$ cat src/rtl/config_stream_loader.sv
// Column config writer: assembles a valid/ready word stream into a shadow register and commits it atomically.
// Define CONFIG_LOADER_CRC_EN to check a CRC-8 trailer beat before committing.
module config_stream_loader #(
  parameter int CONFIG_WIDTH = 582,
  parameter int WORD_WIDTH   = 8
) (
  input  logic                    clock,
  input  logic                    nreset,
  input  logic                    load_start,
  input  logic [WORD_WIDTH-1:0]   data_in,
  input  logic                    data_valid,
  output logic                    data_ready,
  output logic                    busy,
  output logic                    config_done,
  output logic                    config_error,
  output logic [CONFIG_WIDTH-1:0] config_out
);

  localparam int NB   = (CONFIG_WIDTH + WORD_WIDTH - 1) / WORD_WIDTH;
  localparam int SW   = NB * WORD_WIDTH;
  localparam int CNTW = $clog2(NB + 1);
  localparam logic [CNTW-1:0] LAST = CNTW'(NB - 1);

  typedef enum logic [2:0] {
    S_IDLE,
    S_LOAD,
    S_CRC,
    S_COMMIT,
    S_DONE,
    S_ERROR
  } state_t;

  state_t r_state;
  state_t w_next;

  logic                    r_ready;
  logic                    r_busy;
  logic                    r_done;
  logic                    r_error;
  logic [CNTW-1:0]         r_cnt;
  logic [SW-1:0]           r_shadow;
  logic [CONFIG_WIDTH-1:0] r_cfg;

  logic w_accept;
  logic w_last;
  logic w_enter;
  logic w_ready_d;
  logic w_busy_d;
  logic w_done_d;
  logic w_error_d;

  assign w_accept = data_valid & r_ready;
  assign w_last   = w_accept && (r_state == S_LOAD)
                    && (r_cnt == LAST);
  assign w_enter  = (r_state != S_LOAD) && (w_next == S_LOAD);

`ifdef CONFIG_LOADER_CRC_EN
  logic [7:0] r_crc;
  logic [7:0] w_crc_nxt;
  logic       w_crc_ok;

  // CRC-8, poly 0x07, MSB of each beat first
  function automatic logic [7:0] crc8_step(
    input logic [7:0]            c,
    input logic [WORD_WIDTH-1:0] d
  );
    logic [7:0] x;
    x = c;
    for (int i = WORD_WIDTH - 1; i >= 0; i--) begin
      if (x[7] ^ d[i])
        x = {x[6:0], 1'b0} ^ 8'h07;
      else
        x = {x[6:0], 1'b0};
    end
    return x;
  endfunction

  assign w_crc_nxt = crc8_step(r_crc, data_in);
  assign w_crc_ok  = (data_in[7:0] == r_crc);
`endif

  always_ff @(posedge clock or negedge nreset) begin
    if (!nreset)
      r_state <= S_IDLE;
    else
      r_state <= w_next;
  end

  always_comb begin
    w_next = r_state;
    unique case (r_state)
      S_IDLE,
      S_DONE,
      S_ERROR: begin
        if (load_start)
          w_next = S_LOAD;
      end
      S_LOAD: begin
        if (w_last)
`ifdef CONFIG_LOADER_CRC_EN
          w_next = S_CRC;
`else
          w_next = S_COMMIT;
`endif
      end
      S_CRC: begin
`ifdef CONFIG_LOADER_CRC_EN
        if (w_accept)
          w_next = w_crc_ok ? S_COMMIT : S_ERROR;
`else
        w_next = S_IDLE;
`endif
      end
      S_COMMIT: w_next = S_DONE;
      default:  w_next = S_IDLE;
    endcase
  end

  // Status flags are registered from the next state
  always_comb begin
    w_ready_d = (w_next == S_LOAD) || (w_next == S_CRC);
    w_busy_d  = (w_next == S_LOAD) || (w_next == S_CRC)
                || (w_next == S_COMMIT);
    w_done_d  = (w_next == S_DONE);
`ifdef CONFIG_LOADER_CRC_EN
    w_error_d = (w_next == S_ERROR);
`else
    w_error_d = 1'b0;
`endif
  end

  always_ff @(posedge clock or negedge nreset) begin
    if (!nreset) begin
      r_ready <= 1'b0;
      r_busy  <= 1'b0;
      r_done  <= 1'b0;
      r_error <= 1'b0;
    end else begin
      r_ready <= w_ready_d;
      r_busy  <= w_busy_d;
      r_done  <= w_done_d;
      r_error <= w_error_d;
    end
  end

  always_ff @(posedge clock or negedge nreset) begin
    if (!nreset) begin
      r_cnt    <= '0;
      r_shadow <= '0;
    end else if (w_enter) begin
      r_cnt    <= '0;
      r_shadow <= '0;
    end else if (w_accept && (r_state == S_LOAD)) begin
      r_cnt    <= r_cnt + 1'b1;
      r_shadow <= {data_in, r_shadow[SW-1:WORD_WIDTH]};
    end
  end

`ifdef CONFIG_LOADER_CRC_EN
  always_ff @(posedge clock or negedge nreset) begin
    if (!nreset)
      r_crc <= 8'h00;
    else if (w_enter)
      r_crc <= 8'h00;
    else if (w_accept && (r_state == S_LOAD))
      r_crc <= w_crc_nxt;
  end
`endif

  always_ff @(posedge clock or negedge nreset) begin
    if (!nreset)
      r_cfg <= '0;
    else if (r_state == S_COMMIT)
      r_cfg <= r_shadow[CONFIG_WIDTH-1:0];
  end

  // Pad bits of the final beat never reach the column
  generate
    if (SW > CONFIG_WIDTH) begin : g_pad
      logic w_unused_pad;
      assign w_unused_pad = ^r_shadow[SW-1:CONFIG_WIDTH];
    end
  endgenerate

  assign data_ready   = r_ready;
  assign busy         = r_busy;
  assign config_done  = r_done;
  assign config_error = r_error;
  assign config_out   = r_cfg;

endmodule

$ cat config.mk
export PLATFORM = asap7
export DESIGN_NAME = config_stream_loader
export DESIGN_NICKNAME = d
export VERILOG_FILES = /design/src/rtl/config_stream_loader.sv
export SDC_FILE = /design/constraint.sdc
export NUM_CORES = 1
export LEC_CHECK = 0
export BUFFER_PORTS_ARGS = -buffer_cell BUFx3_ASAP7_75t_R
export CORE_ASPECT_RATIO = 1.25
export CORE_MARGIN = 1
export CORE_UTILIZATION = 50
export CORNER = TC
export DETAILED_ROUTE_END_ITERATION = 16
export PLACE_DENSITY = 0.71
export SLEW_MARGIN = 20
export SYNTH_ARGS = -nofsm -noshare
export SYNTH_HDL_FRONTEND = slang
export SYNTH_SLANG_ARGS = --single-unit
$ cat constraint.sdc
# times in ps, capacitances in fF
create_clock -name clock -period 330 [get_ports clock]
set_input_delay 82.5 -clock clock [delete_from_list [all_inputs] [get_ports clock]]
set_output_delay 82.5 -clock clock [all_outputs]
set_load 2 [all_outputs]
After elaboration in Yosys (flattened, before gate mapping)
Index checks and enable logic that the tools add are counted.

Output and inout port bits: 586. Bits of input ports: 12. Flip-flop bits (word level): 1179.

Bitwise operators: 1. Add/subtract/negate cells: 1. Equality and inequality tests: 10. Multiplexer cells: 7. Reduce and logical (&&, ||, !) cells: 8.

Operator list (number): $mux W584 (2); $mux W7 (2); $eq A3 B2 Y1 const B (3); $eq A3 B3 Y1 const B (3); $pmux W3 S3 (1); $add A7 B1 Y7 const B (1); $eq A7 B7 Y1 const B (1); $eq A3 B1 Y1 const B (2); $mux W3 (2); $logic_and A1 B1 Y1 (3); $logic_not A3 Y1 (1); $ne A3 B1 Y1 const B (1); $reduce_or A3 Y1 (1); $logic_or A1 B1 Y1 (2); $reduce_bool A2 Y1 (1); $and A1 B1 Y1 (1).

Longest topological paths before layout
Gate-level depths: netlist of run 1.

Depth in word-level cells: 8. Mapped depth: 9. Mapped depth without buffers: 4.

Worst setup path after synthesis of run 1
OpenSTA, ideal clock, no wires.

Kind: flip-flop to flip-flop. From: register r_state[2]. To: register r_shadow[518]. Required time: 301.4 ps. Library setup time: 28.6 ps. Period minus slack after synthesis: 274.3 ps. Slack: 55.7 ps. Stages on the path, launching flop included: 8. Arrival time: 245.7 ps. Cells stage by stage: DFFASRHQNx1 INVx1 OA211x2 BUFx3 BUFx3 BUFx2 OR3x1 OAI21x1.

Cells in the longest elaborated chain, start to end: 8.

RTL lines: start, declared (RTL line 33) `state_t r_state;`; start signal, assigned (RTL line 86) `r_state <= w_next;`; $eq A3 B1 Y1 (RTL line 53, 91, 153); $logic_and A1 B1 Y1 (RTL line 53, 153); $logic_and A1 B1 Y1 (RTL line 54) `&& (r_cnt == LAST);`; $mux W3 (RTL line 99) `if (w_last)`; $pmux W3 S3 (RTL line 91) `unique case (r_state)`; $eq A3 B1 Y1 (RTL line 55) `assign w_enter = (r_state != S_LOAD) && (w_next == S_LOAD);`; $logic_and A1 B1 Y1 (RTL line 55); $mux W584 / $reduce_bool A2 Y1 (equally long branches); end signal, assigned (RTL line 155) `r_shadow <= {data_in, r_shadow[SW-1:WORD_WIDTH]};`; end, declared (RTL line 41) `logic [SW-1:0] r_shadow;`.

Several ways; a longest one is shown, not always the timed one. A chain may end at the register's enable or synchronous reset.

Worst setup path in the final report of run 1
From: register r_state[0]. To: register r_cfg[7], in the netlist config_out[7].

Cells in the longest elaborated chain, start to end: 1.

RTL lines: $eq A3 B2 Y1 (RTL line 173) `else if (r_state == S_COMMIT)`; end signal, assigned (RTL line 174) `r_cfg <= r_shadow[CONFIG_WIDTH-1:0];`; end, declared (RTL line 42) `logic [CONFIG_WIDTH-1:0] r_cfg;`.

Every way passes these cells.

==> results of run 1 <==
==> cell usage in the layout, fill, tap and decap left out <==
master	count
OR3x1	573
INVx3	6
DFFASRHQNx1	1179
INVx2	2
OR5x2	1
INVx1	600
NAND2x1	582
OAI21x1	578
BUFx24	56
AOI21x1	1
TIELOx1	1
NOR2x1	4
OA21x2	590
BUFx12	1
AO21x1	5
AND3x4	1
OA211x2	12
INVx5	4
OR4x1	2
AND3x1	3
AND5x2	2
INVx4	5
OR2x2	1
AND4x1	1
XNOR2x2	1
BUFx12f	1
BUFx6f	86
NAND2x2	12
INVx6	1
AND2x2	1
BUFx2	18
INVx8	1
BUFx10	21
BUFx16f	6
BUFx8	7
AND5x1	1
BUFx3	679
BUFx4f	1
TIEHIx1	1179
CKINVDCx6p67	1
==> layout make-up <==
cell class | count | area (µm²) | share of cell area, %
timing repair buffer | 790 | 76.3 | 8.68
tie | 1180 | 51.6 | 5.87
clock inverter | 18 | 1.90 | 0.216
multi-input combinational | 2371 | 235 | 26.7
inverter | 602 | 26.4 | 3.00
clock buffer | 86 | 29.5 | 3.35
tap | 396 | 11.5 | 1.31
sequential | 1179 | 447 | 50.9
==> repair_timing <==
item / CTS / global route
setup buffers: 0 / 10
hold buffers: 10 / 0
hold endpoints to repair: 15 / 0
gates resized for setup: 0 / 15
endpoints found under the setup margin: 0 / 66
==> cell usage after synthesis (all sizes together) <==
| library cell | n |
|---|---|
| DFFASRHQN | 1179 |
| INV | 602 |
| NAND2 | 594 |
| OA21 | 590 |
| OAI21 | 578 |
| OR3 | 573 |
| BUF | 328 |
| OA211 | 12 |
| AO21 | 5 |
| AND3 | 4 |
| NOR2 | 4 |
| AND5 | 3 |
| OR4 | 2 |
| AND2 | 1 |
| AND4 | 1 |
| AOI21 | 1 |
| OR2 | 1 |
| OR5 | 1 |
| TIEHI | 1 |
| TIELO | 1 |
| XNOR2 | 1 |
==> worst register-to-register path, stage by stage (launching register included) <==
cell and delay [ps]:
DFFASRHQNx1 72, INVx2 19, AND3x4 44, BUFx3 36
BUFx10 34, NAND2x1 71, OA21x2 27
==> logic make-up (layout without fill, tap and decap cells) <==
family,count (synthesis),count (layout),synth area share (%)
buf+inv,930,1496,7.91
compound gates,1186,1186,17.5
xor+xnor,1,1,0.0217
flops,1179,1179,60.5
simple gates,1184,1184,14.1
other cells,2,1180,0.0118
==> per-layer routing <==
metal	up-vias	GRT usage (%)	part of all wire [%]
M1	16569	-	-
M2	27211	30.2	37
M3	3288	22.2	47
M4	315	3.96	14
M5	0	1.63	2.1
M6	0	0	0
M7	-	0	0
==> how the worst min path moves through the flow <==
stage	endpoint	slack, ps
after floorplan	r_shadow[575]	57
after global placement	r_shadow[142]	60
after detailed placement	r_shadow[575]	60
after CTS	r_shadow[583]	7
after global routing	r_shadow[583]	10
final	r_shadow[576]	20
==> registers in the layout, indices dropped and copies added, names as in the netlist <==
name	flops
r_shadow	584
r_state	3
busy	1
config_done	1
r_cnt	7
config_out	582
data_ready	1
==> stage by stage <==
stage	std cells	hold WS, ps	TNS (ps)	util, %
floorplan	5660	56.8	0	-
global placement	6497	60.3	0	57.6
detailed placement	6497	60.4	0	57.6
CTS	6611	7.03	0	59.8
global route	6622	10.3	-1.31	60.0
finish	6622	20.3	0	60.0
==> report_power, final <==
part | internal, W | total (W) | switching (W)
Combinational | 0.00246 | 0.00495 | 0.00249
Clock | 0.00201 | 0.00347 | 0.00146
Sequential | 0.00548 | 0.00664 | 0.00116
Total | 0.00995 | 0.0151 | 0.00510
==> results.toml, run 1 <==
[power_and_ir_drop]
power.total_w = 0.0151
peakVddDrop_mv = 7.55
leakage_nw = 701
p_per_area_mw_per_mm2 = 17100

[worst_setup_path]
startpoint_type = "flip-flop"
critPathLaunch = "r_state[0]"
reg2reg_from = "r_state[0]"
worstPathMaxFanout = 77
critical_path_required_ps = 401
r2r_end = "config_out[7]"
crit_buf_inv = 3
cp-end-kind = "flip-flop"
r2r_setup_slack_ps = 1
worstSetupPathType = "flip-flop to flip-flop"
rr_worst_depth = 6
endpoint = "config_out[7]"
worstPathCellList = "INVx2 > AND3x4 > BUFx3 > BUFx10 > NAND2x1 > OA21x2"
crit_cells = 6
crit_family = "buffers and inverters"
max_stage_delay_ps = 72
slowest_stage = "DFFASRHQNx1"
critPathArrivalTime_ps = 400

[drt]
drt_iter0_drc = 1502
ant_nets = 0
routed_wl_um = 16200
first_pass_iters = 4
avgViaCountPerCell = 7.16
drcViolationCount = 0
wl_m3_um = 7660
wl_m4_um = 2250
vias = 47383
wl_per_cell_um = 2.45
m2_length_um = 5960

[clocking]
clk_latency_ps = 102
path_clk_slew_ps = 18
clockRootBuffer = "BUFx16f"
cts_max_level = 2
clk_path_buf_depth = 3
cts_buffers = 58
tritoncts = "built"
cts_sinks = 1179

[logic_synthesis]
synthCells = 4482
yosys.area.top_type = "DFFASRHQNx1"
synth_top_area_share_pct = 60.5
avgSynthCellArea_um2 = 0.165
yosysUniqueCellTypes = 27
synth_area_leaders = "DFFASRHQNx1 (60%), OAI21x1 (9.1%), OA21x2 (8.1%), NAND2x1 (7.0%), OR3x1 (6.8%)"
netlist_area_um2 = 739
synth_seq_cells = 1179
ys_warn_count = 1
yosysSeqAreaShare_pct = 60.5

[timing]
tightest_slew_ps = 250
layout_worst_path_cycle_share_pct = 99.7
fin_skew_ps = 15.6
relSlewSlack_pct = 21.9
hold_violations = 0
maxClockFrequency_mhz = 3040
period_needed_ps = 329
setup_viol_count_final = 0
drv_slew = 0
fin_ws_ps = 1.10

[grt]
grt_remaining_overflow = 0
grt_pass1_wl_um = 24400
grt_pass1_vias = 41222
grt_max_degree = 106
track_usage_pct = 11.6

[min_path]
hold_depth = 3
hold_class = "input pin to flip-flop"
min_from = "data_in[0]"

[placement]
dpl-instance-area_um2 = 845
place_ws_ps = 9.28
gp_congestion = 0.578
place_hpwl_um = 11600
numPortBuffers = 596

[final_layout]
area_growth_pct = 18.9
nNetsFinal = 6194
fin_area_um2 = 879
drive_gt1_share_pct = 24.4
antenna_cells = 0
nFillCells = 7409

[run_status]
outcome = "complete, no violations"

[die]
rows = 158
io_pins = 598
start_util_pct = 50.5
dieWidth_um = 36.4
core_area_mm2 = 0.00147
die_y_um = 45.0
die_area_mm2 = 0.00164

[run]
max_cap_violations = 0
(Power assumes the default switching activity.)
==> inputs of run 2 (changes only) <==
--- a/config.mk
+++ b/config.mk
@@ -12,6 +12,7 @@
 export CORNER = TC
 export DETAILED_ROUTE_END_ITERATION = 16
 export PLACE_DENSITY = 0.71
+export SETUP_SLACK_MARGIN = 15.0
 export SLEW_MARGIN = 20
 export SYNTH_ARGS = -nofsm -noshare
 export SYNTH_HDL_FRONTEND = slang
==> run 2 against run 1 <==
Hold slack worse by 0.39 ps. Cell area hardly changed. Register-to-register slack better by 6 ps. First-iteration DRC count is 4.1% lower. Utilization is 0.053 points higher. Clock power hardly changed.
==> results.toml, run 2 (synthesized netlist as in run 1, its figures left out) <==
[grt]
grt_pass1_vias = 41261
grt_remaining_overflow = 0
track_usage_pct = 11.7
grt_max_degree = 106
grt_pass1_wl_um = 24400

[worst_setup_path]
worstSetupPathType = "flip-flop to flip-flop"
reg2reg_from = "r_state[0]"
critPathArrivalTime_ps = 397
critical_path_required_ps = 404
rr_worst_depth = 5
r2r_end = "config_out[114]"
startpoint_type = "flip-flop"
worstPathMaxFanout = 105
r2r_setup_slack_ps = 7
cp-end-kind = "flip-flop"

[power_and_ir_drop]
power.total_w = 0.0151
leakage_nw = 702
peakVddDrop_mv = 7.55
p_per_area_mw_per_mm2 = 17100

[timing]
drv_slew = 0
setup_viol_count_final = 0
tightest_slew_ps = 233
fin_skew_ps = 15.1
relSlewSlack_pct = 27.3
layout_worst_path_cycle_share_pct = 97.8
tns_ps = 0
rsz0062_at_grt = "yes"
maxClockFrequency_mhz = 3100
period_needed_ps = 323
hold_violations = 0

[placement]
numPortBuffers = 596
gp_congestion = 0.578
place_inst = 6497
dpl-instance-area_um2 = 845
place_hpwl_um = 11600

[clocking]
cts_sinks = 1179
path_clk_slew_ps = 19
tritoncts = "built"
clk_path_buf_depth = 3
cts_max_level = 2
clockRootBuffer = "BUFx16f"
clk_latency_ps = 101
cts_buffers = 58

[min_path]
hold_class = "input pin to flip-flop"
holdPathEnd = "r_shadow[576]"
hold_depth = 3
min_from = "data_in[0]"

[run]
max_cap_violations = 0

[die]
dieWidth_um = 36.4
core_area_mm2 = 0.00147
die_area_mm2 = 0.00164
start_util_pct = 50.5
die_y_um = 45.0
io_pins = 598
rows = 158

[drt]
drcViolationCount = 0
drt_iter0_drc = 1441
routed_wl_um = 16200
first_pass_iters = 4
avgViaCountPerCell = 7.17
vias = 47474
ant_nets = 0
wl_per_cell_um = 2.44

[final_layout]
area_growth_pct = 19.0
final_cell_mix = "DFFASRHQNx1 (1179), TIEHIx1 (1179), BUFx3 (675), INVx1 (600), OA21x2 (590)"
drive_gt1_share_pct = 24.3
largest_register_ffs = 584
final_cell_count_no_fill = 6621
regMostFlops = "r_shadow"
fin_area_um2 = 880
post-route-util_pct = 60.0
nNetsFinal = 6193
antenna_cells = 0

[run_status]
outcome = "complete, no violations"
## run 2: cell count changes in the layout (fill, tap and decap cells not counted)
cell     change
BUFx16f      -1
BUFx4f       +3
NAND2x1      +1
NAND2x2      -1
BUFx6f       -9
BUFx12f      +9
BUFx3        -4
AND3x2       +1
## run 2: worst max-delay path by stage
stage | depth (start not counted) | startpoint | endpoint | slack, ps
after floorplan | 7 | r_state[2] | r_shadow[518] | 56
after global placement | 7 | data_valid | r_shadow[567] | 10
after detailed placement | 7 | data_valid | r_shadow[567] | 9
after CTS | 6 | r_state[0] | config_out[420] | 15
after global routing | 5 | r_state[0] | config_out[114] | 10
final | 5 | r_state[0] | config_out[114] | 7
## run 2: worst max-delay path: stages, from the launching register on
cell         delay, ps
DFFASRHQNx1         73
INVx2               24
AND3x4              40
BUFx24              35
NAND2x1             38
OA21x2              27
## run 2: final cells by class
| cell class | instances | area, µm² |
|---|---|---|
| fillers | 7409 | 586 |
| flip-flops and latches | 1179 | 447 |
| multi-input cells | 2372 | 235 |
| repair buffers | 788 | 77.0 |
| tie cells | 1180 | 51.6 |
| clock buffers | 86 | 29.5 |
| inverters | 602 | 26.4 |
| well taps | 396 | 11.5 |
| clock inverters | 18 | 1.90 |
## run 2: stage by stage
| step | setup WS (ps) | hold slack, ps |
|---|---|---|
| after floorplan | 55.7 | 56.8 |
| after global placement | 10.4 | 60.3 |
| after detailed placement | 9.28 | 60.4 |
| after CTS | 14.7 | 7.03 |
| after global routing | 9.74 | 10.3 |
| final | 7.15 | 19.9 |
## run 2: timing repair
item / 4_1_cts / 5_1_grt
gates cloned: 0 / 1
setup buffers: 5 / 4
pin swaps: 1 / 2
endpoints found under the setup margin: 40 / 473
hold buffers: 10 / 0
endpoints found under the hold margin: 15 / 0
gates resized for setup: 2 / 32
## run 2: routing by layer
layer  up-vias  global-route usage, %  wire length [µm]
M7           -                      0                 0
M6           0                      0                 4
M5           2                   1.63               337
M4         326                   3.96              2280
M3        3286                   22.2              7660
M2       27291                   30.2              5900
M1       16569                      -                 -
## run 2: report_power, final
group          leakage [nW]  internal (W)  total (W)  switching [W]
Clock                  49.2       0.00201    0.00347        0.00146
Combinational           478       0.00246    0.00496        0.00249
Sequential              175       0.00548    0.00664        0.00115
==> inputs of run 3 (changes only) <==
--- a/config.mk
+++ b/config.mk
@@ -10,10 +10,11 @@
 export CORE_MARGIN = 1
 export CORE_UTILIZATION = 50
 export CORNER = TC
+export CTS_BUF_LIST = BUFx2_ASAP7_75t_R BUFx4_ASAP7_75t_R BUFx8_ASAP7_75t_R
 export DETAILED_ROUTE_END_ITERATION = 16
 export PLACE_DENSITY = 0.71
+export REMOVE_ABC_BUFFERS = 1
 export SETUP_SLACK_MARGIN = 15.0
-export SLEW_MARGIN = 20
 export SYNTH_ARGS = -nofsm -noshare
 export SYNTH_HDL_FRONTEND = slang
 export SYNTH_SLANG_ARGS = --single-unit
==> run 3 against run 2 <==
The run now ends with negative setup slack unresolved. Hold slack got worse by 5.8 ps. Sequential power down 0.8%. Register-to-register slack worse by 8 ps. Die area unchanged. Sequential share of layout area shrank 0.27 points. Critical path depth up 1. Fmax is 2.5% lower. Sequential cell count did not move. First-iteration DRC count rose by 0.14%.
==> results.toml, run 3 (synthesized netlist as in run 1, its figures left out) <==
[placement]
numPortBuffers = 596
gp_congestion = 0.571
place_hpwl_um = 10900

[die]
die_y_um = 45.0
dieWidth_um = 36.4
io_pins = 598
rows = 158
core_area_mm2 = 0.00147
die_area_mm2 = 0.00164
start_util_pct = 50.5

[timing]
period_needed_ps = 331
layout_worst_path_cycle_share_pct = 100
tightest_slew_ps = 205
worst_hold_slack_ps = 14.1
rsz0062_at_grt = "yes"
maxClockFrequency_mhz = 3020
relSlewSlack_pct = 36.0
setup_viol_count_final = 1
fin_skew_ps = 8.66
drv_slew = 0
fin_ws_ps = -1.03
hold_violations = 0

[drt]
first_pass_iters = 4
ant_nets = 0
vias = 48075
wl_per_cell_um = 2.30
wl_m3_um = 7090
drt_iter0_drc = 1443
routed_wl_um = 15500
avgViaCountPerCell = 7.10
wl_m4_um = 2450
drcViolationCount = 0
m2_length_um = 5630

[power_and_ir_drop]
peakVddDrop_mv = 5.82
leakage_nw = 699
switching_share_pct = 33.9
pwr-share-clk_pct = 22.6
pwr-share-seq_pct = 44.1
p_sw_w = 0.00505
p_per_area_mw_per_mm2 = 16900
p_int_w = 0.00987
combPwrFrac_pct = 33.3

[worst_setup_path]
startpoint_type = "flip-flop"
worstSetupPathType = "flip-flop to flip-flop"
cp-end-kind = "flip-flop"
critPathArrivalTime_ps = 416
critical_path_required_ps = 415
worstPathMaxFanout = 80

[final_layout]
post-route-util_pct = 60.4
largest_register_ffs = 584
antenna_cells = 0
drive_gt1_share_pct = 26.0
nFillCells = 7365
area_growth_pct = 19.6
regMostFlops = "r_shadow"
seq_area_um2 = 447
final_cell_mix = "DFFASRHQNx1 (1179), TIEHIx1 (1179), BUFx3 (689), INVx1 (598), OA21x2 (590)"
nNetsFinal = 6288
multiInputGateArea_um2 = 234

[clocking]
cts_buffers = 136
clk_latency_ps = 107
tritoncts = "built"
clockRootBuffer = "BUFx8"
path_clk_slew_ps = 16
cts_max_level = 4
clk_path_buf_depth = 3
cts_sinks = 1179

[grt]
grt_pass1_wl_um = 23900
grt_remaining_overflow = 0
grt_pass1_vias = 42239
track_usage_pct = 11.3
grt_max_degree = 83

[run]
max_cap_violations = 0

[run_status]
violations = "negative setup slack"
outcome = "finished, violations left"

[min_path]
hold_class = "input pin to flip-flop"
==> run 3: cell count changes in the layout (fill, tap and decap cells not counted), moves of 6 or more <==
cell     delta
BUFx10     -17
BUFx12f     +9
BUFx2      +37
BUFx24     -55
BUFx3      +14
BUFx6f      -6
BUFx8     +165
INVx2      +14
==> run 3: routing by layer <==
layer / global-route usage [%] / share of wire (%)
M3: 20.6 / 46
M4: 4.26 / 16
M6: 0 / 0
M2: 29.5 / 36
M7: 0 / 0
M5: 2.14 / 2.4
==> run 3: cell type report <==
cell class / instances / share of cell area, %
clock buffer: 215 / 3.76
clock inverter: 19 / 0.145
inverter: 602 / 2.98
multi-input combinational: 2371 / 26.5
sequential: 1179 / 50.5
tap: 396 / 1.31
tie: 1180 / 5.84
timing repair buffer: 806 / 8.93
==> run 3: final timing paths <==
path / cells past startpoint / from / slack, ps / endpoint
worst max-delay path: 6 / r_state[1] / -1 / config_out[176]
worst min-delay path: 3 / data_in[5] / 14 / r_shadow[581]
worst max register to register: 6 / r_state[1] / -1 / config_out[176]
worst min register to register: 1 / r_shadow[165] / 54 / r_shadow[157]
max in group asynchronous: 4 / nreset / 167 / config_out[283]
min in group asynchronous: 3 / nreset / 29 / config_out[442]
==> run 3: critical path, stage by stage (launching register included) <==
cell	delay [ps]
DFFASRHQNx1	81
INVx2	19
AND3x4	41
BUFx6f	27
BUFx12f	26
NAND2x2	36
OA21x2	26
==> run 3: through the flow <==
stage	instance area (µm²)	setup slack, ps	power (W)	setup TNS (ps)	cells
final	884	-1.03	0.0149	-1.03	6768
after global routing	884	5.25	0.0154	0	6768
after CTS	881	15.1	0.0150	0	6760
after detailed placement	845	16.2	0.0116	0	6512
after global placement	845	16.8	0.0116	0	6512
after floorplan	759	-4061	0.00898	-3714080	5332
==> run 3: timing repair <==
action	in CTS	in global routing
cloned	0	1
hold endpoints to repair	33	0
hold buffers	12	0
pin swaps	0	7
setup buffers	2	7
resized for setup	0	42
endpoints found under the setup margin	2	379
==> run 3: power groups by stage <==
| stage | Combinational, W | Clock [W] | Sequential, W |
|---|---|---|---|
| 2_1_floorplan | 0.00317 | 0 | 0.00581 |
| 3_3_place_gp | 0.00492 | 0 | 0.00664 |
| 3_5_place_dp | 0.00497 | 0 | 0.00666 |
| 4_1_cts | 0.00499 | 0.00340 | 0.00659 |
| 5_1_grt | 0.00522 | 0.00353 | 0.00668 |
| 6_report | 0.00497 | 0.00337 | 0.00659 |
